The PDK used here is IHP SG13G2 with a modified .lib file: the timing, capacitance and power values were changed, while the .lef, .gds and wire RC files are unchanged. All results below are for the modified .lib, and differ from what the original PDK gives.

**src/rtl/vec_elem_sequencer.sv**
```systemverilog
// vec_elem_sequencer
//   Memory-to-memory vector control stage feeding a 16-bit combinational ALU.
//   On Start it walks Length elements: reads A[i] and B[i] through the single
//   shared memory port, registers them as ALU operands, and writes the ALU
//   result back to D[i]. Elements are processed strictly one at a time.
//
// Ports
//   CLK, Reset        clock (rising edge), synchronous active-high reset
//   Start             begin operation (accepted only in IDLE)
//   OpIn              ALU opcode, latched at Start
//   BaseA/BaseB/BaseD source/destination base addresses, latched at Start
//   Length            element count, latched at Start
//   MemAddr/MemRead   read port; data returns on MemRData one cycle later
//   MemWrite/MemWData write port; memory captures at the clock edge
//   ALUA/ALUB/ALUOp   registered operands and latched opcode to the ALU
//   ALUResult         combinational ALU output
//   Busy              high whenever not IDLE
//   Done              one-cycle completion pulse
//
// Build option
//   VEC_SCALAR_EN     adds ScalarMode/ScalarB; in scalar mode operand B is a
//                     constant captured at Start and the B read is skipped.

module vec_elem_sequencer #(
  parameter int DATA_W = 16,
  parameter int ADDR_W = 16,
  parameter int LEN_W  = 16
) (
  input  logic              CLK,
  input  logic              Reset,
  input  logic              Start,
  input  logic [4:0]        OpIn,
  input  logic [ADDR_W-1:0] BaseA,
  input  logic [ADDR_W-1:0] BaseB,
  input  logic [ADDR_W-1:0] BaseD,
  input  logic [LEN_W-1:0]  Length,
`ifdef VEC_SCALAR_EN
  input  logic              ScalarMode,
  input  logic [DATA_W-1:0] ScalarB,
`endif
  output logic [ADDR_W-1:0] MemAddr,
  output logic              MemRead,
  output logic              MemWrite,
  output logic [DATA_W-1:0] MemWData,
  input  logic [DATA_W-1:0] MemRData,
  output logic [DATA_W-1:0] ALUA,
  output logic [DATA_W-1:0] ALUB,
  output logic [4:0]        ALUOp,
  input  logic [DATA_W-1:0] ALUResult,
  output logic              Busy,
  output logic              Done
);

  // state | meaning
  // IDLE  | waiting for Start; parameters latched on Start
  // RD_A  | read strobe at BaseA+idx
  // RD_B  | read strobe at BaseB+idx; A data arrives and is captured
  // EXE   | no strobe; last read data arrives and is captured
  // WR    | write ALU result to BaseD+idx; advance or finish
  // FIN   | Done pulse, back to IDLE
  typedef enum logic [2:0] {
    S_IDLE = 3'd0,
    S_RD_A = 3'd1,
    S_RD_B = 3'd2,
    S_EXE  = 3'd3,
    S_WR   = 3'd4,
    S_FIN  = 3'd5
  } state_t;

  state_t            state_q, state_d;
  logic [LEN_W-1:0]  idx_q, idx_d;
  logic [LEN_W-1:0]  len_q, len_d;
  logic [ADDR_W-1:0] base_a_q, base_a_d;
  logic [ADDR_W-1:0] base_b_q, base_b_d;
  logic [ADDR_W-1:0] base_d_q, base_d_d;
  logic [4:0]        op_q, op_d;
  logic [DATA_W-1:0] alua_q, alua_d;
  logic [DATA_W-1:0] alub_q, alub_d;
  logic              scalar_q, scalar_d;

  logic              scalar_start;
  logic [DATA_W-1:0] scalar_val;
  logic [ADDR_W-1:0] idx_addr;
  logic              last_elem;

`ifdef VEC_SCALAR_EN
  assign scalar_start = ScalarMode;
  assign scalar_val   = ScalarB;
`else
  assign scalar_start = 1'b0;
  assign scalar_val   = '0;
`endif

  // Address offsets wrap modulo 2^ADDR_W with the base addition.
  assign idx_addr  = ADDR_W'(idx_q);
  // Only evaluated in WR, where len_q is known to be non-zero.
  assign last_elem = (idx_q == (len_q - LEN_W'(1)));

  always_comb begin
    state_d  = state_q;
    idx_d    = idx_q;
    len_d    = len_q;
    base_a_d = base_a_q;
    base_b_d = base_b_q;
    base_d_d = base_d_q;
    op_d     = op_q;
    alua_d   = alua_q;
    alub_d   = alub_q;
    scalar_d = scalar_q;
    MemAddr  = '0;
    MemRead  = 1'b0;
    MemWrite = 1'b0;
    MemWData = '0;

    unique case (state_q)
      S_IDLE: begin
        if (Start) begin
          op_d     = OpIn;
          base_a_d = BaseA;
          base_b_d = BaseB;
          base_d_d = BaseD;
          len_d    = Length;
          idx_d    = '0;
          scalar_d = scalar_start;
          if (scalar_start) begin
            alub_d = scalar_val;
          end
          state_d  = (Length == '0) ? S_FIN : S_RD_A;
        end
      end
      S_RD_A: begin
        MemAddr = base_a_q + idx_addr;
        MemRead = 1'b1;
        state_d = scalar_q ? S_EXE : S_RD_B;
      end
      S_RD_B: begin
        MemAddr = base_b_q + idx_addr;
        MemRead = 1'b1;
        alua_d  = MemRData;
        state_d = S_EXE;
      end
      S_EXE: begin
        // In scalar mode the only read was A, so it lands here instead.
        if (scalar_q) begin
          alua_d = MemRData;
        end else begin
          alub_d = MemRData;
        end
        state_d = S_WR;
      end
      S_WR: begin
        MemAddr  = base_d_q + idx_addr;
        MemWrite = 1'b1;
        MemWData = ALUResult;
        if (last_elem) begin
          state_d = S_FIN;
        end else begin
          idx_d   = idx_q + LEN_W'(1);
          state_d = S_RD_A;
        end
      end
      S_FIN: begin
        state_d = S_IDLE;
      end
      default: begin
        state_d = S_IDLE;
      end
    endcase
  end

  always_ff @(posedge CLK) begin
    if (Reset) begin
      state_q  <= S_IDLE;
      idx_q    <= '0;
      len_q    <= '0;
      base_a_q <= '0;
      base_b_q <= '0;
      base_d_q <= '0;
      op_q     <= '0;
      alua_q   <= '0;
      alub_q   <= '0;
      scalar_q <= 1'b0;
    end else begin
      state_q  <= state_d;
      idx_q    <= idx_d;
      len_q    <= len_d;
      base_a_q <= base_a_d;
      base_b_q <= base_b_d;
      base_d_q <= base_d_d;
      op_q     <= op_d;
      alua_q   <= alua_d;
      alub_q   <= alub_d;
      scalar_q <= scalar_d;
    end
  end

  assign ALUA  = alua_q;
  assign ALUB  = alub_q;
  assign ALUOp = op_q;
  assign Busy  = (state_q != S_IDLE);
  assign Done  = (state_q == S_FIN);

endmodule

```
**config.mk**
```make
export PLATFORM = ihp-sg13g2
export DESIGN_NAME = vec_elem_sequencer
export DESIGN_NICKNAME = d
export VERILOG_FILES = /design/src/rtl/vec_elem_sequencer.sv
export SDC_FILE = /design/constraint.sdc
export NUM_CORES = 1
export LEC_CHECK = 0
export BUFFER_PORTS_ARGS = -buffer_cell sg13g2_buf_4
export CAP_MARGIN = 20
export CORE_MARGIN = 20
export CORE_UTILIZATION = 45
export CTS_CLUSTER_DIAMETER = 60
export DETAILED_ROUTE_END_ITERATION = 12
export LIB_FILES = /design/modified/sg13g2_stdcell_typ_1p20V_25C.lib
export PLACE_DENSITY = 0.65
export SLEW_MARGIN = 20
export SYNTH_ARGS = -nofsm -noshare
export SYNTH_HDL_FRONTEND = slang
export SYNTH_SLANG_ARGS = --single-unit
```
**constraint.sdc**
```tcl
create_clock -name CLK -period 5.7 [get_ports CLK]
set_input_delay 0.855 -clock CLK [delete_from_list [all_inputs] [get_ports CLK]]
set_output_delay 0.855 -clock CLK [all_outputs]
set_load 0.05 [all_outputs]
```
**ihp-sg13g2_excerpts/config.mk**
```make
# Excerpt of ihp-sg13g2/config.mk
# The design's config.mk overrides what is set with ?=.
export DONT_USE_CELLS += \
sg13g2_lgcp_1 \
sg13g2_sighold \
sg13g2_slgcp_1 \
sg13g2_dfrbp_2
export IO_PLACER_V ?= Metal2
export IO_PLACER_H ?= Metal3
export MIN_ROUTING_LAYER    ?= Metal2
export MAX_ROUTING_LAYER    ?= Metal5
```
**ihp-sg13g2_excerpts/tech.lef**
```lef
# Excerpt of ihp-sg13g2/lef/sg13g2_tech.lef
LAYER Metal1
  TYPE ROUTING ;
  DIRECTION HORIZONTAL ;
  PITCH 0.42 ;
  WIDTH 0.16 ;
END Metal1
LAYER Metal2
  TYPE ROUTING ;
  DIRECTION VERTICAL ;
  PITCH 0.48 ;
  WIDTH 0.20 ;
END Metal2
LAYER Metal3
  TYPE ROUTING ;
  DIRECTION HORIZONTAL ;
  PITCH 0.42 ;
  WIDTH 0.20 ;
END Metal3
LAYER Metal4
  TYPE ROUTING ;
  DIRECTION VERTICAL ;
  PITCH 0.48 ;
  WIDTH 0.20 ;
END Metal4
LAYER Metal5
  TYPE ROUTING ;
  DIRECTION HORIZONTAL ;
  PITCH 0.42 ;
  WIDTH 0.20 ;
END Metal5
# Excerpt of ihp-sg13g2/lef/sg13g2_stdcell.lef
SITE CoreSite
  CLASS CORE ;
  SIZE 0.48 BY 3.78 ;
END CoreSite
```
**ihp-sg13g2_excerpts/setRC.tcl**
```tcl
# Excerpt of ihp-sg13g2/setRC.tcl
# kohm/um and pF/um, for estimates until the routed wires are extracted.
set_layer_rc -layer Metal2 -resistance 2.53519E-03 -capacitance 1.69121E-04
set_layer_rc -layer Metal3 -resistance 1.54329E-03 -capacitance 1.82832E-04
set_layer_rc -layer Metal4 -resistance 6.31424E-04 -capacitance 1.66454E-04
set_layer_rc -layer Metal5 -resistance 6.84051E-04 -capacitance 8.57431E-05
set_wire_rc -signal -resistance 2.07259E-03 -capacitance 1.73072E-04
set_wire_rc -clock -resistance 2.48603E-03 -capacitance 1.44812E-04
```
**ihp-sg13g2_excerpts/modified/cells.lib**
```liberty
/* Modified .lib (not the original IHP SG13G2 values) */
/* Excerpt of the modified library that the flow read. It holds, for a selection of cell families,
   the type with the most instances after synthesis of run 1. Some cells of the worst setup path
   after layout of run 1 are included. Delay tables are given for some arcs of that path, cut to the
   rows and columns near its slews and loads. Of an arc's conditions, only those that set its delay
   on the path are kept. The other tables are samples, cut to their first index points. Other cells,
   attributes and tables are omitted. */
/* /design/modified/sg13g2_stdcell_typ_1p20V_25C.lib (modified) */
library (sg13g2_stdcell_typ_1p20V_25C) {
  delay_model : table_lookup;
  capacitive_load_unit (1,pf);
  leakage_power_unit : "1pW";
  time_unit : "1ns";
  voltage_unit : "1V";
  input_threshold_pct_fall : 50;
  input_threshold_pct_rise : 50;
  nom_voltage : 1.2;
  output_threshold_pct_fall : 50;
  output_threshold_pct_rise : 50;
  slew_lower_threshold_pct_fall : 20;
  slew_lower_threshold_pct_rise : 20;
  slew_upper_threshold_pct_fall : 80;
  slew_upper_threshold_pct_rise : 80;
  power_lut_template (POWER_7x7ds1) {
    variable_1 : input_transition_time;
    variable_2 : total_output_net_capacitance;
  }
  lu_table_template (TIMING_DELAY_7x7ds1) {
    variable_1 : input_net_transition;
    variable_2 : total_output_net_capacitance;
  }
  power_lut_template (passive_POWER_7x1ds1) {
    variable_1 : input_transition_time;
  }
  cell (sg13g2_a21o_1) {
    area : 12.7008;
    pin (X) {
      direction : "output";
      function : "((A1*A2)+B1)";
      timing () {
        related_pin : "B1";
        timing_sense : positive_unate;
        timing_type : combinational;
        when : "(A1 * !A2)";
        cell_rise (TIMING_DELAY_7x7ds1) {
          index_1 ("0.174, 0.3294, 0.6408");
          index_2 ("0.001, 0.0234, 0.039");
          values ( \
            "0.116856, 0.192653, 0.239552", \
            "0.148881, 0.229813, 0.276646", \
            "0.192697, 0.284251, 0.331492" \
          );
        }
      }
    }
    pin (A1) {
      direction : "input";
      capacitance : 0.00214689;
      rise_capacitance : 0.00214088;
      fall_capacitance : 0.0021529;
    }
    pin (A2) {
      direction : "input";
      capacitance : 0.0022178;
      rise_capacitance : 0.0022526;
      fall_capacitance : 0.00218299;
    }
    pin (B1) {
      direction : "input";
      capacitance : 0.00207899;
      rise_capacitance : 0.00212981;
      fall_capacitance : 0.00202817;
    }
  }
  cell (sg13g2_a21oi_1) {
    area : 9.072;
    cell_leakage_power : 127.069;
    pin (Y) {
      direction : "output";
      function : "!((A1*A2)+B1)";
      internal_power () {
        related_pin : "B1";
        rise_power (POWER_7x7ds1) {
          index_1 ("0.0186, 0.0966, 0.174");
          index_2 ("0.001, 0.0234, 0.039");
          values ( \
            "0.00165358, 0.00198351, 0.00195307", \
            "0.00160976, 0.00180001, 0.00183542", \
            "0.00172331, 0.00174356, 0.00178744" \
          );
        }
      }
    }
    pin (A1) {
      direction : "input";
      capacitance : 0.002381;
      rise_capacitance : 0.00235888;
      fall_capacitance : 0.00240312;
    }
    pin (A2) {
      direction : "input";
      capacitance : 0.0024091;
      rise_capacitance : 0.0024457;
      fall_capacitance : 0.0023725;
    }
    pin (B1) {
      direction : "input";
      capacitance : 0.00227385;
      rise_capacitance : 0.00232955;
      fall_capacitance : 0.00221815;
    }
  }
  cell (sg13g2_and2_1) {
    area : 9.072;
    cell_leakage_power : 101.831;
    pin (X) {
      direction : "output";
      function : "(A*B)";
    }
    pin (A) {
      direction : "input";
      capacitance : 0.00264426;
      rise_capacitance : 0.00264614;
      fall_capacitance : 0.00264237;
    }
    pin (B) {
      direction : "input";
      capacitance : 0.00263756;
      rise_capacitance : 0.00269308;
      fall_capacitance : 0.00258205;
    }
  }
  cell (sg13g2_and4_1) {
    area : 14.5152;
    pin (X) {
      direction : "output";
      function : "(A*B*C*D)";
      timing () {
        related_pin : "C";
        timing_sense : positive_unate;
        timing_type : combinational;
        cell_fall (TIMING_DELAY_7x7ds1) {
          index_1 ("0.174, 0.3294");
          index_2 ("0.001, 0.0234");
          values ( \
            "0.202111, 0.291095", \
            "0.259172, 0.352644" \
          );
        }
      }
    }
    pin (A) {
      direction : "input";
      capacitance : 0.00246456;
      rise_capacitance : 0.00245066;
      fall_capacitance : 0.00247847;
    }
    pin (B) {
      direction : "input";
      capacitance : 0.00259562;
      rise_capacitance : 0.00263147;
      fall_capacitance : 0.00255976;
    }
    pin (C) {
      direction : "input";
      capacitance : 0.00259084;
      rise_capacitance : 0.00263637;
      fall_capacitance : 0.00254531;
    }
    pin (D) {
      direction : "input";
      capacitance : 0.00259912;
      rise_capacitance : 0.00265446;
      fall_capacitance : 0.00254376;
    }
  }
  cell (sg13g2_buf_1) {
    area : 7.2576;
    cell_leakage_power : 61.7775;
    pin (X) {
      direction : "output";
      function : "A";
    }
    pin (A) {
      direction : "input";
      capacitance : 0.00192388;
      rise_capacitance : 0.00194882;
      fall_capacitance : 0.00189894;
    }
  }
  cell (sg13g2_buf_4) {
    area : 14.5152;
    pin (X) {
      direction : "output";
      function : "A";
      timing () {
        related_pin : "A";
        timing_sense : positive_unate;
        timing_type : combinational;
        cell_rise (TIMING_DELAY_7x7ds1) {
          index_1 ("0.0186, 0.0966");
          index_2 ("0.001, 0.0936");
          values ( \
            "0.109129, 0.225567", \
            "0.173345, 0.291605" \
          );
        }
      }
    }
    pin (A) {
      direction : "input";
      capacitance : 0.00314683;
      rise_capacitance : 0.00328032;
      fall_capacitance : 0.00301334;
    }
  }
  cell (sg13g2_dfrbpq_1) {
    area : 48.9888;
    cell_leakage_power : 280.784;
    pin (Q) {
      direction : "output";
      function : "IQ";
      timing () {
        related_pin : "CLK";
        timing_sense : non_unate;
        timing_type : rising_edge;
        cell_rise (TIMING_DELAY_7x7ds1) {
          index_1 ("0.0186, 0.0966");
          index_2 ("0.001, 0.0234");
          values ( \
            "0.26573, 0.376645", \
            "0.329601, 0.441493" \
          );
        }
      }
    }
    pin (CLK) {
      direction : "input";
      capacitance : 0.00301895;
      rise_capacitance : 0.00323659;
      fall_capacitance : 0.00276504;
      internal_power () {
        rise_power (passive_POWER_7x1ds1) {
          index_1 ("0.0186, 0.0966, 0.174");
          values ( \
            "0.00706995, 0.00682272, 0.00683962" \
          );
        }
      }
    }
    pin (D) {
      direction : "input";
      capacitance : 0.00154739;
      rise_capacitance : 0.00153639;
      fall_capacitance : 0.00155839;
    }
    pin (RESET_B) {
      direction : "input";
      capacitance : 0.00554446;
      rise_capacitance : 0.00555528;
      fall_capacitance : 0.00553543;
    }
    ff (IQ,IQN) {
      clear : "RESET_B'";
      clocked_on : "CLK";
      next_state : "D";
    }
  }
  cell (sg13g2_inv_1) {
    area : 5.4432;
    cell_leakage_power : 35.2818;
    pin (Y) {
      direction : "output";
      function : "!(A)";
      timing () {
        related_pin : "A";
        timing_sense : negative_unate;
        timing_type : combinational;
        cell_rise (TIMING_DELAY_7x7ds1) {
          index_1 ("0.0186, 0.0966");
          index_2 ("0.001, 0.0234, 0.039");
          values ( \
            "0.0246776, 0.101876, 0.153764", \
            "0.0478001, 0.152855, 0.20681" \
          );
        }
      }
    }
    pin (A) {
      direction : "input";
      capacitance : 0.00252336;
      rise_capacitance : 0.0025689;
      fall_capacitance : 0.00247782;
    }
  }
  cell (sg13g2_mux2_1) {
    area : 18.144;
    cell_leakage_power : 169.974;
    pin (X) {
      direction : "output";
      function : "(!S*A0)+(S*A1)";
      timing () {
        related_pin : "A0";
        timing_sense : positive_unate;
        timing_type : combinational;
        cell_rise (TIMING_DELAY_7x7ds1) {
          index_1 ("0.0186, 0.0966, 0.174");
          index_2 ("0.001, 0.0234");
          values ( \
            "0.143861, 0.272455", \
            "0.208528, 0.337729", \
            "0.252534, 0.383361" \
          );
        }
      }
    }
    pin (A0) {
      direction : "input";
      capacitance : 0.00233566;
      rise_capacitance : 0.00237133;
      fall_capacitance : 0.00229999;
    }
    pin (A1) {
      direction : "input";
      capacitance : 0.00242307;
      rise_capacitance : 0.0024586;
      fall_capacitance : 0.00238755;
    }
    pin (S) {
      direction : "input";
      capacitance : 0.00424226;
      rise_capacitance : 0.00428114;
      fall_capacitance : 0.00420339;
    }
  }
  cell (sg13g2_nand2_1) {
    area : 7.2576;
    cell_leakage_power : 68.2463;
    pin (Y) {
      direction : "output";
      function : "!(A*B)";
      internal_power () {
        related_pin : "B";
        rise_power (POWER_7x7ds1) {
          index_1 ("0.0186, 0.0966");
          index_2 ("0.001, 0.0234");
          values ( \
            "0.00136189, 0.00146489", \
            "0.00125538, 0.00136985" \
          );
        }
      }
    }
    pin (A) {
      direction : "input";
      capacitance : 0.00288593;
      rise_capacitance : 0.00292764;
      fall_capacitance : 0.00284422;
    }
    pin (B) {
      direction : "input";
      capacitance : 0.00297812;
      rise_capacitance : 0.00309603;
      fall_capacitance : 0.0028602;
    }
  }
  cell (sg13g2_nand4_1) {
    area : 10.8864;
    pin (Y) {
      direction : "output";
      function : "!(A*B*C*D)";
      timing () {
        related_pin : "C";
        timing_sense : negative_unate;
        timing_type : combinational;
        cell_fall (TIMING_DELAY_7x7ds1) {
          index_1 ("0.174, 0.3294, 0.6408");
          index_2 ("0.001, 0.0234");
          values ( \
            "0.123991, 0.316302", \
            "0.150729, 0.363591", \
            "0.186692, 0.444208" \
          );
        }
      }
    }
    pin (A) {
      direction : "input";
      capacitance : 0.00287103;
      rise_capacitance : 0.00290247;
      fall_capacitance : 0.00283958;
    }
    pin (B) {
      direction : "input";
      capacitance : 0.00301034;
      rise_capacitance : 0.00310698;
      fall_capacitance : 0.00291369;
    }
    pin (C) {
      direction : "input";
      capacitance : 0.00302907;
      rise_capacitance : 0.00313842;
      fall_capacitance : 0.00291972;
    }
    pin (D) {
      direction : "input";
      capacitance : 0.00299934;
      rise_capacitance : 0.00312127;
      fall_capacitance : 0.00287742;
    }
  }
  cell (sg13g2_nor2_1) {
    area : 7.2576;
    cell_leakage_power : 56.388;
    pin (Y) {
      direction : "output";
      function : "!(A+B)";
    }
    pin (A) {
      direction : "input";
      capacitance : 0.0026758;
      rise_capacitance : 0.00265072;
      fall_capacitance : 0.00270088;
    }
    pin (B) {
      direction : "input";
      capacitance : 0.00256877;
      rise_capacitance : 0.00263364;
      fall_capacitance : 0.0025039;
    }
  }
  cell (sg13g2_nor2b_2) {
    area : 12.7008;
    pin (Y) {
      direction : "output";
      function : "!(A+!B_N)";
      timing () {
        related_pin : "B_N";
        timing_sense : positive_unate;
        timing_type : combinational;
        cell_rise (TIMING_DELAY_7x7ds1) {
          index_1 ("0.0966, 0.174");
          index_2 ("0.001, 0.0468");
          values ( \
            "0.199359, 0.431137", \
            "0.242529, 0.475664" \
          );
        }
      }
    }
    pin (A) {
      direction : "input";
      capacitance : 0.00499105;
      rise_capacitance : 0.00512862;
      fall_capacitance : 0.00485349;
    }
    pin (B_N) {
      direction : "input";
      capacitance : 0.00235881;
      rise_capacitance : 0.00239802;
      fall_capacitance : 0.00231961;
    }
  }
  cell (sg13g2_o21ai_1) {
    area : 9.072;
    cell_leakage_power : 92.4472;
    pin (Y) {
      direction : "output";
      function : "!((A1+A2)*B1)";
      timing () {
        related_pin : "A1";
        timing_sense : negative_unate;
        timing_type : combinational;
        cell_rise (TIMING_DELAY_7x7ds1) {
          index_1 ("0.0186, 0.0966, 0.174");
          index_2 ("0.001, 0.0234");
          values ( \
            "0.100262, 0.33544", \
            "0.143022, 0.384048", \
            "0.170826, 0.425647" \
          );
        }
      }
    }
    pin (A1) {
      direction : "input";
      capacitance : 0.00330412;
      rise_capacitance : 0.0033949;
      fall_capacitance : 0.00321334;
    }
    pin (A2) {
      direction : "input";
      capacitance : 0.00327379;
      rise_capacitance : 0.00345699;
      fall_capacitance : 0.00309059;
    }
    pin (B1) {
      direction : "input";
      capacitance : 0.00314544;
      rise_capacitance : 0.00323363;
      fall_capacitance : 0.00305725;
    }
  }
  cell (sg13g2_or2_1) {
    area : 9.072;
    cell_leakage_power : 70.0859;
    pin (X) {
      direction : "output";
      function : "(A+B)";
    }
    pin (A) {
      direction : "input";
      capacitance : 0.00237;
      rise_capacitance : 0.00236093;
      fall_capacitance : 0.00237906;
    }
    pin (B) {
      direction : "input";
      capacitance : 0.00220524;
      rise_capacitance : 0.002255;
      fall_capacitance : 0.00215546;
    }
  }
  cell (sg13g2_or3_1) {
    area : 12.7008;
    pin (X) {
      direction : "output";
      function : "(A+B+C)";
      timing () {
        related_pin : "A";
        timing_sense : positive_unate;
        timing_type : combinational;
        cell_fall (TIMING_DELAY_7x7ds1) {
          index_1 ("0.0186, 0.0966, 0.174");
          index_2 ("0.001, 0.0234");
          values ( \
            "0.18881, 0.295231", \
            "0.227162, 0.333802", \
            "0.253934, 0.362255" \
          );
        }
      }
    }
    pin (A) {
      direction : "input";
      capacitance : 0.00249046;
      rise_capacitance : 0.00250062;
      fall_capacitance : 0.00248031;
    }
    pin (B) {
      direction : "input";
      capacitance : 0.00242652;
      rise_capacitance : 0.0024618;
      fall_capacitance : 0.00239124;
    }
    pin (C) {
      direction : "input";
      capacitance : 0.00230696;
      rise_capacitance : 0.00239941;
      fall_capacitance : 0.00221451;
    }
  }
  cell (sg13g2_tiehi) {
    area : 7.2576;
    cell_leakage_power : 55.7435;
    pin (L_HI) {
      direction : "output";
      function : "1";
    }
  }
  cell (sg13g2_xnor2_1) {
    area : 14.5152;
    cell_leakage_power : 128.546;
    pin (Y) {
      direction : "output";
      function : "!(A^B)";
      timing () {
        related_pin : "A";
        timing_sense : non_unate;
        timing_type : combinational;
        cell_rise (TIMING_DELAY_7x7ds1) {
          index_1 ("0.0186, 0.0966, 0.174");
          index_2 ("0.001, 0.0234, 0.039");
          values ( \
            "0.069627, 0.238611, 0.353724", \
            "0.10488, 0.279786, 0.395365", \
            "0.12678, 0.31535, 0.431927" \
          );
        }
      }
    }
    pin (A) {
      direction : "input";
      capacitance : 0.00607153;
      rise_capacitance : 0.00610738;
      fall_capacitance : 0.00603569;
    }
    pin (B) {
      direction : "input";
      capacitance : 0.00549537;
      rise_capacitance : 0.00551838;
      fall_capacitance : 0.00547237;
    }
  }
}
```
# results with the modified .lib
=== Word level (Yosys, flattened, before mapping) ===
Cells that the tools add are included.

* Bitwise logic cells: 1
* Reduce and logical (&&, ||, !) cells: 9
* Muxes and demuxes: 12
* Magnitude comparators: 0
* Shift-type cells: 0
* Div/mod/pow operators: 0
* Eq/ne operators: 8
* Add/sub/neg operators: 5
* $mul: 0

{| class="wikitable"
|+ Operators with widths
! cell !! count
|-
| 16-bit two-way mux || 4
|-
| 16-bit adder || 3
|-
| 16-bit one-hot mux with 3 select lines || 1
|-
| 16-bit one-hot mux with 2 select lines || 1
|-
| 16-bit by 1-bit adder with 16-bit output (second input constant) || 1
|-
| 16-bit equality test || 1
|-
| 16-bit zero test || 1
|-
| 16-bit by 1-bit subtractor with 16-bit output (second input constant) || 1
|-
| 3-bit one-hot mux with 5 select lines || 1
|-
| 3-bit two-way mux || 3
|-
| 3-bit by 2-bit equality test with 1-bit output (second input constant) || 2
|-
| 3-bit equality test (second input constant) || 2
|-
| 2-bit inequality test (second input constant) || 2
|-
| 2-bit AND reduction || 2
|-
| 2-bit nonzero test || 2
|-
| 3-bit by 1-bit equality test with 1-bit output (second input constant) || 1
|-
| 3-bit zero test || 1
|-
| 3-bit AND reduction || 1
|-
| 3-bit nonzero test || 1
|-
| 1-bit two-way mux || 2
|-
| 2-bit OR reduction || 1
|-
| 1-bit inverter || 1
|}

* Word-level logic and storage cells: 44
* Bits in writable memories: 0
* Output and inout port bits: 73
* Input bits: 104
* Memories kept: 0
* Flip-flop bits (word level): 120
* Bits in read-only memories: 0
* Latch bits: 0

=== Logic depth before layout (Yosys ltp) ===
Gate-level depths: netlist of run 1.

* Depth in word-level cells: 4
* Depth in mapped cells: 17
* Gate-level depth less buffers: 14

=== Least setup slack after synthesis of run 1 ===
OpenSTA, ideal clock, no wires.

* Path kind: register to output
* Start point: register state_q[0]
* End point: output MemAddr[14]
* Buffers on the path: 2
* Arrival time: 3.415 ns
* Stages on the path, launching flop included: 16
* Setup slack: 1.430 ns
* Path through: dfrbpq_1 buf_8 buf_8 or3_1 a21oi_1 nor3_1 nand4_1 and4_1 or3_1 nor4_2 nor3_1 o21ai_1 a22oi_1 nor2_2 xnor2_1 nor2_1

* Word-level cells in the longest chain between the ends: 2

{| class="wikitable"
|+ Ends and longest elaborated chain
! what !! line !! source
|-
| start: declaration || 70 || <nowiki>state_t state_q, state_d;</nowiki>
|-
| start signal: assignment || 184 || <nowiki>state_q <= state_d;</nowiki>
|-
| 3-bit equality test, or another cell as far along || 115 || <nowiki>unique case (state_q)</nowiki>
|-
| 16-bit one-hot mux with 3 select lines (*) || 115 ||
|-
| end: declaration || 41 || <nowiki>output logic [ADDR_W-1:0] MemAddr,</nowiki>
|}

Every way passes the cells marked *; elsewhere a longest branch is shown, timed or not.

=== Worst setup path in the final report of run 1 ===
* Start point: register state_q[1]
* End point: output MemAddr[15]

Same word-level chain as after synthesis.

=== The excerpt's cells in the synthesized netlist of run 1 ===
{| class="wikitable"
|+ Cells by type
! cell type !! count !! total area (um2)
|-
| nand2_1 || 238 || 1727.3
|-
| a21oi_1 || 142 || 1288.2
|-
| dfrbpq_1 || 120 || 5878.7
|-
| buf_1 || 49 || 355.6
|-
| nor2_1 || 48 || 348.4
|-
| o21ai_1 || 34 || 308.4
|-
| xnor2_1 || 31 || 450.0
|-
| and2_1 || 31 || 281.2
|-
| inv_1 || 18 || 98.0
|-
| or2_1 || 8 || 72.6
|-
| buf_4 || 7 || 101.6
|-
| a21o_1 || 7 || 88.9
|-
| or3_1 || 6 || 76.2
|-
| nand4_1 || 6 || 65.3
|-
| and4_1 || 4 || 58.1
|-
| mux2_1 || 3 || 54.4
|-
| nor2b_2 || 2 || 25.4
|-
| tiehi || 1 || 7.3
|-
| types not in the excerpt (16) || 164 || 1922.5
|-
| total || 919 || 13208.1
|}

=== Cell delays on the worst setup path of the routed design of run 1 ===
Loads are pin plus wire capacitance. Wire resistance can move a delay away from a plain table lookup.

* Path kind: register to output
* Clock arrival at the launching flip-flop: 0.5762 ns

{| class="wikitable"
|+ Arc by arc
! cell type !! timing arc !! transitions !! input wire delay (ns) !! input transition (ns) !! load capacitance (pF) !! cell delay (ns)
|-
| dfrbpq_1 || CLK->Q || rise->rise || 0.0000 || 0.0383 || 0.0171 || 0.3615
|-
| buf_1 || A->X || rise->rise || 0.0003 || 0.1313 || 0.0250 || 0.2514
|-
| buf_1 || A->X || rise->rise || 0.0001 || 0.1670 || 0.0255 || 0.2688
|-
| nor2b_2 || B_N->Y || rise->rise || 0.0002 || 0.1703 || 0.0172 || 0.3230
|-
| a221oi_1 || A1->Y || rise->fall || 0.0001 || 0.1690 || 0.0044 || 0.1384
|-
| o21ai_1 || B1->Y || fall->rise || 0.0000 || 0.1064 || 0.0120 || 0.1509
|-
| nand4_1 || C->Y || rise->fall || 0.0001 || 0.2434 || 0.0121 || 0.2360
|-
| and4_1 || C->X || fall->fall || 0.0001 || 0.1913 || 0.0069 || 0.2318
|-
| or3_1 || A->X || fall->fall || 0.0000 || 0.0552 || 0.0154 || 0.2749
|-
| nor4_2 || B->Y || fall->rise || 0.0002 || 0.1018 || 0.0115 || 0.3357
|-
| nor3_1 || B->Y || rise->fall || 0.0001 || 0.2712 || 0.0041 || 0.1702
|-
| o21ai_1 || A1->Y || fall->rise || 0.0000 || 0.1172 || 0.0134 || 0.2856
|-
| a22oi_1 || A2->Y || rise->fall || 0.0001 || 0.2614 || 0.0056 || 0.1532
|-
| nor2_2 || B->Y || fall->rise || 0.0000 || 0.0930 || 0.0187 || 0.1961
|-
| a21o_1 || B1->X || rise->rise || 0.0002 || 0.1747 || 0.0040 || 0.1273
|-
| and4_1 || A->X || rise->rise || 0.0000 || 0.0382 || 0.0040 || 0.1933
|-
| buf_4 || A->X || rise->rise || 0.0000 || 0.0624 || 0.0526 || 0.2100
|}

* Arrival time: 4.4870 ns
* Data required time: 4.8450 ns
* Setup slack: 0.3580 ns

# results with the modified .lib
==> impl_metrics.tcl, run 1 <==
set metrics [dict create \
    status "complete, but fails checks" \
    violations "fanout limit" \
    hp-class "reg2reg" \
    clk_pin_slew_worst_paths_ns 0.04 \
    worstReg2RegEnd "ALUOp[0]$_SDFFE_PP0P_" \
    insertion_delay_ns 0.58 \
    syn_inst 919 \
    r2r_setup_slack_ns 1.18 \
    die_x_um 211 \
    path_class "reg2out" \
    rr_startpoint "len_q[0]$_SDFFE_PP0P_" \
    syn_avg_cell_area_um2 14.4 \
    placementRows 44 \
    cts-resized-gates 0 \
    muxShareOfSynthArea_pct 0.412 \
    cp-end-kind "output port" \
    ys_seq_area_share_pct 44.5 \
    nNetsFinal 1366 \
    drt-total-wl_um 30900 \
    drt_iter0_markers 271 \
    place_area_um2 16400 \
    fill_cells 1545 \
    preCtsSetupSlack_ns 0.992 \
    grt_use_total_pct 9.30 \
    slew_headroom_pct 72.9 \
    crit_path_start_kind "register" \
    gp_congestion 0.563 \
    grt_pass1_wl_um 47700 \
    slew_viol_final 0 \
    ys_top_cells_by_count "nand2_1 (238), a21oi_1 (142), dfrbpq_1 (120)" \
    area_delta_synth_final_pct 36.1 \
    finalCritPeriodShare_pct 93.7 \
    firstDrtPassIters 4 \
    numPortBuffers 176 \
    synth_comb_area_leader "simple AND/OR/NAND/NOR gates" \
    synth_ff_type "dfrbpq_1" \
    worst_pin_slew_ns 0.680 \
    p_leak_nw 654 \
    routed-wl-metal3_um 15000 \
    grt_pass1_vias 7356 \
    die_area_um2 44700 \
    finish.utilization_pct 63.3 \
    max_freq_mhz 187 \
    drv_fanout 1 \
    htree_levels 5 \
    synth-seq-cells 120 \
    dp_hpwl_um 25200 \
    stdcell_area_um2 18000 \
    fin_ws_ns 0.358 \
    worst_hold_slack_ns 0.458 \
    cp.arrival_ns 4.49 \
    cts_buffers 49 \
    crit_buf_inv 3 \
    hold_depth 2 \
    synth.top_cell.area_share_pct 44.5 \
    grt_util_metal4_pct 0.317 \
    diodes 0 \
    vias_per_cell 5.39 \
    cts_tree "built" \
    synth-xor-area-share_pct 4.62 \
    min_delay_worst_endpoint "base_d_q[13]$_SDFFE_PP0P_" \
    rr_worst_depth 16 \
    yosys.area.top_type "dfrbpq_1" \
    finClkSkew_ns 0.0120 \
    critPathMaxFanout 8 \
    die_height_um 211 \
    use_metal2_pct 21.3 \
    ir_drop_mv 4.68 \
    antenna_found_initial 0 \
    initial_core_util_pct 46.5 \
    ioPinCount 177 \
    cpMaxStageDelayCell "dfrbpq_1" \
    synth_compound_area_share_pct 15.8 \
    power_density_nw_per_um2 117 \
    crit_required_ns 4.85 \
    vias 6837 \
    period_minus_slack_ns 5.34 \
    routedWlPerCell_um 24.4 \
    crit_path_max_incr_delay_ns 0.36 \
    cts_sinks 120 \
    cts-root-buf "buf_8" \
    synth_cell_type_count 34 \
    core_area_um2 28400 \
    grt_overflow_total 0 \
    synth_area_leaders "dfrbpq_1 (45%), nand2_1 (13%), a21oi_1 (9.8%)" \
    grt_util_metal3_pct 16.1 \
    synth-simple-area-share_pct 27.3 \
    hold_viol 0 \
    setup_viol 0 \
    drive_above_1_share_pct 19.2 \
    nWellTaps 0 \
    cap_violations 0 \
    syn_area_um2 13200 \
    critical-path-top-delay-family "simple AND/OR/NAND/NOR gates" \
    yosys_warnings 1 \
    grt_start_max_net_pins 17 \
    synth_most_common_cell "nand2_1" \
    fin_tns_setup_ns 0 \
    busiest_layer "Metal2" \
    ant_nets 0 \
    drcViolationCount 0 \
    cp_cell_sequence "buf_1 -> buf_1 -> nor2b_2 -> a221oi_1 -> o21ai_1 -> nand4_1 -> and4_1 -> or3_1 -> nor4_2 -> nor3_1 -> o21ai_1 -> a22oi_1 -> nor2_2 -> a21o_1 -> and4_1 -> buf_4" \
    rsz0062_at_grt "no" \
    clk_path_buf_depth 3 \
    metal2_length_um 15200 \
    wl_metal4_um 658 \
    hold_path_startpoint "base_d_q[13]$_SDFFE_PP0P_" \
]
-- through the flow --
| stage | instances | total power [W] |
|---|---|---|
| floorplan | 1038 | 0.000997 |
| global placement | 1210 | 0.00109 |
| detailed placement | 1210 | 0.00109 |
| CTS | 1267 | 0.00212 |
| global route | 1268 | 0.00221 |
| finish | 1268 | 0.00211 |
-- repair_timing --
| action | in CTS | in global routing |
|---|---|---|
| setup buffers | 0 | 1 |
| setup endpoints to repair | 0 | 2 |
| hold buffers | 0 | 0 |
| endpoints found under the hold margin | 0 | 0 |
-- kinds of logic after synthesis --
group | Yosys count
AO/OA/AOI/OAI | 215
XOR/XNOR | 42
buffers and inverters | 104
flip-flops | 120
multiplexers | 3
other | 1
AND/OR/NAND/NOR | 434
-- worst max-delay path by stage --
stage	start	cells past startpoint	slack [ns]	endpoint
final	state_q[1]$_SDFFE_PP0P_	16	0.36	MemAddr[15]
after global routing	state_q[1]$_SDFFE_PP0P_	16	0.05	MemAddr[14]
after CTS	state_q[1]$_SDFFE_PP0P_	16	0.35	MemAddr[15]
after detailed placement	state_q[1]$_SDFFE_PP0P_	16	0.99	MemAddr[15]
after global placement	state_q[1]$_SDFFE_PP0P_	16	1.09	MemAddr[15]
after floorplan	state_q[0]$_SDFFE_PP0P_	15	1.43	MemAddr[14]
-- cell type report --
type,instances,area [µm²],share of cell area (%)
multi-input cells,694,6350,35.3
flip-flops and latches,120,5880,32.7
repair buffers,258,3150,17.5
clock buffers,57,1620,9.01
tie cells,120,871,4.84
inverters,19,105,0.585
-- placed cells by master (no fill, tap or decap) --
cell type	count
xnor2_1	31
o21ai_1	34
buf_1	81
nor4_2	3
or2_1	8
inv_2	1
nor4_1	6
and2_1	31
nand3b_1	9
mux2_1	3
a21oi_1	142
a22oi_1	19
buf_2	1
dfrbpq_1	120
or4_1	2
inv_1	18
nand2_1	238
nor2_1	48
a221oi_1	13
buf_16	16
nor2b_1	14
and3_1	8
nor2b_2	2
and4_1	4
nand4_1	6
or3_1	6
nor3_1	19
nand3_1	14
buf_8	33
nand2b_1	13
a21o_1	7
xor2_1	11
tiehi	120
buf_4	184
nor2_2	3
-- flip-flops by register name, summed over array words and instances, names as in the netlist --
name      cells
ALUA         16
ALUB         16
ALUOp         5
base_a_q     16
base_b_q     16
base_d_q     16
idx_addr     16
len_q        16
state_q       3
-- worst reg2reg max path: cells and delay by family (launching register included) --
family,cells,stage delay [ns]
and+or+nand+nor,9,2.38
AOI/OAI and AO/OA,2,0.17
buffers and inverters,4,1.13
muxes,1,0.25
DFF,1,0.35
-- power breakdown --
| group | internal, W | switching, W |
|---|---|---|
| Combinational | 0.000105 | 0.000183 |
| Clock | 0.000699 | 0.000322 |
| Sequential | 0.000771 | 0.0000263 |
| Total | 0.00157 | 0.000531 |
-- layer usage --
layer / up-vias / share of wire, %
Metal1: 3741 / -
Metal5: - / 0
Metal2: 3015 / 49
Metal4: 0 / 2.1
Metal3: 81 / 49
No activity file was read; power rests on OpenSTA's default activity.
==> run 2, diff against run 1 <==
- CELL_PAD_IN_SITES_DETAIL_PLACEMENT: default -> 1
- CELL_PAD_IN_SITES_GLOBAL_PLACEMENT: default -> 1
- CTS_CLUSTER_SIZE: default -> 6
- PLACE_DENSITY: 0.65 -> 0.83
# results with the modified .lib
==> impl_metrics.tcl, run 2 (synthesized netlist as in run 1, its figures left out) <==
set metrics [dict create \
    numPortBuffers 176 \
    cts-root-buf "buf_8" \
    fin_ws_ns 0.264 \
    initial_core_util_pct 46.5 \
    cap_violations 0 \
    preCtsSetupSlack_ns 0.865 \
    grt_overflow_total 0 \
    core_area_um2 28400 \
    die_area_um2 44700 \
    clk_pin_slew_worst_paths_ns 0.04 \
    worst_hold_slack_ns 0.466 \
    finClkSkew_ns 0.00697 \
    htree_levels 5 \
    grt_start_max_net_pins 17 \
    clk_path_buf_depth 3 \
    wl_metal4_um 379 \
    power_density_nw_per_um2 118 \
    diodes 0 \
    grt_pass1_vias 7726 \
    drv_fanout 1 \
    path_class "reg2out" \
    vias_per_cell 5.59 \
    hp-class "reg2reg" \
    cpMaxStageDelayCell "nor3_1" \
    cp-end-kind "output port" \
    critPathMostFrequentCell "buf_1" \
    violations "fanout limit" \
    slew_viol_final 0 \
    worst_pin_slew_ns 0.550 \
    nNetsFinal 1371 \
    critPathMaxFanout 7 \
    routedWlPerCell_um 27.5 \
    area_delta_synth_final_pct 36.4 \
    die_height_um 211 \
    finalCritPeriodShare_pct 95.4 \
    hold_viol 0 \
    slew_headroom_pct 78.1 \
    cp_cell_sequence "buf_1 -> buf_1 -> or2_1 -> a21oi_1 -> nor3_1 -> nand4_1 -> and4_1 -> or3_1 -> nor4_2 -> nor3_1 -> o21ai_1 -> buf_1 -> nand3_1 -> a21oi_1 -> xnor2_1 -> nor2_1 -> buf_4" \
    ioPinCount 177 \
    antenna_found_initial 0 \
    drt-total-wl_um 35100 \
    hold_buffers 0 \
    setup_viol 0 \
    ant_nets 0 \
    cts_buffers 49 \
    vias 7110 \
    crit_required_ns 4.85 \
    metal2_length_um 19000 \
    nWellTaps 0 \
    insertion_delay_ns 0.58 \
    grt_use_total_pct 10.7 \
    drt_iter0_markers 352 \
    cp.arrival_ns 4.58 \
    die_x_um 211 \
    routed-wl-metal3_um 15700 \
    gp_congestion 0.595 \
    cts_sinks 120 \
    grt_pass1_wl_um 54900 \
    period_minus_slack_ns 5.44 \
    status "complete, but fails checks" \
    cts_tree "built" \
    crit_path_start_kind "register" \
    placementRows 44 \
    p_leak_nw 536 \
    layout_commonest_cell "nand2_1" \
    crit_path_max_incr_delay_ns 0.35 \
    drive_above_1_share_pct 19.2 \
    dp_hpwl_um 27800 \
    drcViolationCount 0 \
    ir_drop_mv 4.53 \
    finish.utilization_pct 63.4 \
    mostFrequentLayoutCells "nand2_1 (238), buf_4 (184), a21oi_1 (142), dfrbpq_1 (120), tiehi (120)" \
    fin_tns_setup_ns 0 \
    firstDrtPassIters 5 \
    max_freq_mhz 184 \
]
-- run 2: cell types whose count changed in the layout (fill, tap and decap cells not counted) --
| cell | change |
|---|---|
| nor3_2 | +1 |
| nor3_1 | -1 |
| buf_1 | +5 |
-- run 2: cell type report --
type / instances / area (µm²)
Clock buffer: 57 / 1620
Tie cell: 120 / 871
Inverter: 19 / 105
Timing Repair Buffer: 263 / 3190
Fill cell: 1946 / 10400
Sequential cell: 120 / 5880
Multi-Input combinational cell: 694 / 6360
-- run 2: path summary, 6_finish.rpt --
kind / cells past startpoint / slack (ns) / startpoint / end
hold / removal: 2 / 0.47 / ALUA[5]$_SDFFE_PP0P_ / ALUA[5]$_SDFFE_PP0P_
setup / recovery: 17 / 0.26 / state_q[2]$_SDFFE_PP0P_ / MemAddr[13]
setup reg to reg: 15 / 1.17 / len_q[1]$_SDFFE_PP0P_ / base_d_q[10]$_SDFFE_PP0P_
hold reg to reg: 2 / 0.47 / ALUA[5]$_SDFFE_PP0P_ / ALUA[5]$_SDFFE_PP0P_
-- run 2: report_power, final --
| group | internal (W) | switching, W |
|---|---|---|
| Clock | 0.000699 | 0.000328 |
| Sequential | 0.000771 | 0.0000274 |
| Combinational | 0.000105 | 0.000195 |
-- run 2: routing by layer --
metal | global-route usage, % | share of wire [%] | vias up
Metal1 | - | - | 3756
Metal2 | 27.0 | 54 | 3273
Metal3 | 17.0 | 45 | 81
Metal4 | 0 | 1.1 | 0
Metal5 | 0 | 0 | -
-- run 2: through the flow --
step           cell area, µm²  total power (W)  cells
4_1_cts                 18000          0.00213   1268
3_5_place_dp            16400          0.00110   1211
5_1_grt                 18000          0.00222   1273
2_1_floorplan           14100         0.000997   1038
6_report                18000          0.00213   1273
3_3_place_gp            16400          0.00109   1211
-- run 2: worst max-delay path: cells and delay by family, from the launching register on --
kind	cells	cell delay, ns
simple gates	9	2.08
buf+inv	4	0.96
compound gates	3	0.52
flops	1	0.33
xor+xnor	1	0.12
-- run 2: timing repair --
item                                    in CTS  in global routing
resized for setup                            0                  2
endpoints found under the setup margin       0                  4
setup buffers                                0                  5
==> run 3, diff against run 2 <==
- MAX_ROUTING_LAYER: default -> Metal4
# results with the modified .lib
==> impl_metrics.tcl, run 3 (synthesized netlist as in run 1, its figures left out) <==
set metrics [dict create \
    status "complete, but fails checks" \
    violations "fanout limit" \
    setup_viol 0 \
    nWellTaps 0 \
    diodes 0 \
    fin_ws_ns 0.262 \
    p_clk_share_pct 48.3 \
    power_density_nw_per_um2 118 \
    clk_path_buf_depth 3 \
    grt_use_total_pct 14.9 \
    cts_tree "built" \
    clk_pin_slew_worst_paths_ns 0.04 \
    drv_fanout 1 \
    core_area_um2 28400 \
    mostFrequentLayoutCells "nand2_1 (238), buf_4 (184), a21oi_1 (142), dfrbpq_1 (120), tiehi (120)" \
    grt_start_max_net_pins 17 \
    nNetsFinal 1371 \
    crit_required_ns 4.85 \
    initial_core_util_pct 46.5 \
    drive_above_1_share_pct 19.2 \
    die_x_um 211 \
    top_layer "Metal4" \
    pwr-share-comb_pct 14.1 \
    ant_nets 0 \
    vias_per_cell 5.57 \
    wl_metal4_um 328 \
    layout_commonest_cell "nand2_1" \
    dp_hpwl_um 27800 \
    finalCritPeriodShare_pct 95.4 \
    die_height_um 211 \
    p_leak_nw 536 \
    antenna_found_initial 0 \
    drt_iter0_markers 378 \
    swShare_pct 25.9 \
    slew_viol_final 0 \
    cts_buffers 49 \
    routedWlPerCell_um 27.6 \
    p_sw_w 0.000551 \
    grt_overflow_total 0 \
    p_seq_share_pct 37.5 \
    cts_sinks 120 \
    hold_viol 0 \
    finClkSkew_ns 0.00681 \
    hp-class "reg2reg" \
    ioPinCount 177 \
    preCtsSetupSlack_ns 0.865 \
    routed-wl-metal3_um 15700 \
    metal2_length_um 19100 \
    drcViolationCount 0 \
    placementRows 44 \
    period_minus_slack_ns 5.44 \
    die_area_um2 44700 \
    ir_drop_mv 4.53 \
    hold_buffers 0 \
    critPathMaxFanout 8 \
    cp-end-kind "output port" \
    grt_pass1_vias 7788 \
    max_freq_mhz 184 \
    area_delta_synth_final_pct 36.4 \
    path_class "reg2out" \
    crit_path_start_kind "register" \
    cap_violations 0 \
    vias 7096 \
    worst_pin_slew_ns 0.553 \
    gp_congestion 0.745 \
    cp.arrival_ns 4.58 \
    cts-root-buf "buf_8" \
    numPortBuffers 176 \
    grt_pass1_wl_um 55100 \
    htree_levels 5 \
    slew_headroom_pct 77.9 \
    r2r_setup_slack_ns 1.18 \
    insertion_delay_ns 0.58 \
    firstDrtPassIters 5 \
    drt-total-wl_um 35100 \
    p_int_w 0.00158 \
    total_power_w 0.00213 \
]
run 3: cell counts in the layout (fill, tap and decap cells not counted):
Identical to the previous run, type by type.
run 3: stage by stage:
step                      hold slack, ns  instances  utilization (%)  TNS (ns)  instance area (µm²)
after floorplan                    0.422       1038                -         0                14100
after global placement             0.440       1211             57.6         0                16400
after detailed placement           0.453       1211             57.6         0                16400
after CTS                          0.472       1268             63.3         0                18000
after global routing               0.461       1273             63.4    -0.193                18000
final                              0.465       1273             63.4         0                18000
run 3: worst max-delay path, stage by stage (launching register included):
cell and delay (ns):
dfrbpq_1 0.38, buf_1 0.25, buf_2 0.24, nor2b_2 0.30
a221oi_1 0.15, o21ai_1 0.17, nand4_1 0.25, and4_1 0.24
or3_1 0.28, nor4_2 0.33, nor3_1 0.18, o21ai_1 0.31
a22oi_1 0.16, nor2_2 0.20, a21o_1 0.13, and4_1 0.20
buf_4 0.22
run 3: path summary, 6_finish.rpt:
path,depth (start not counted),end,start
worst max-delay path,16,MemAddr[15],state_q[1]$_SDFFE_PP0P_
worst min-delay path,2,ALUA[5]$_SDFFE_PP0P_,ALUA[5]$_SDFFE_PP0P_
worst max register to register,15,base_d_q[10]$_SDFFE_PP0P_,len_q[1]$_SDFFE_PP0P_
worst min register to register,2,ALUA[5]$_SDFFE_PP0P_,ALUA[5]$_SDFFE_PP0P_
run 3: repair_timing:
item | in CTS | in global routing
setup buffers | 0 | 5
endpoints found under the hold margin | 0 | 0
setup endpoints to repair | 0 | 4
resized for setup | 0 | 2
run 3: layout make-up:
cell class              instances  area [µm²]
inverters                      19         105
clock buffers                  57        1620
fillers                      1946       10400
repair buffers                263        3190
multi-input cells             694        6360
flip-flops and latches        120        5880
tie cells                     120         871
run 3: per-layer routing:
metal	GRT usage, %	up-vias
Metal1	-	3754
Metal2	27.3	3267
Metal3	16.8	75
Metal4	0	0
Metal5	-	-
run 3: power by group through the flow:
stage,logic [W],registers [W],clock network [W]
floorplan,0.000186,0.000811,0
global placement,0.000286,0.000805,0
detailed placement,0.000294,0.000807,0
CTS,0.000300,0.000799,0.00103
global route,0.000337,0.000803,0.00109
finish,0.000301,0.000798,0.00103
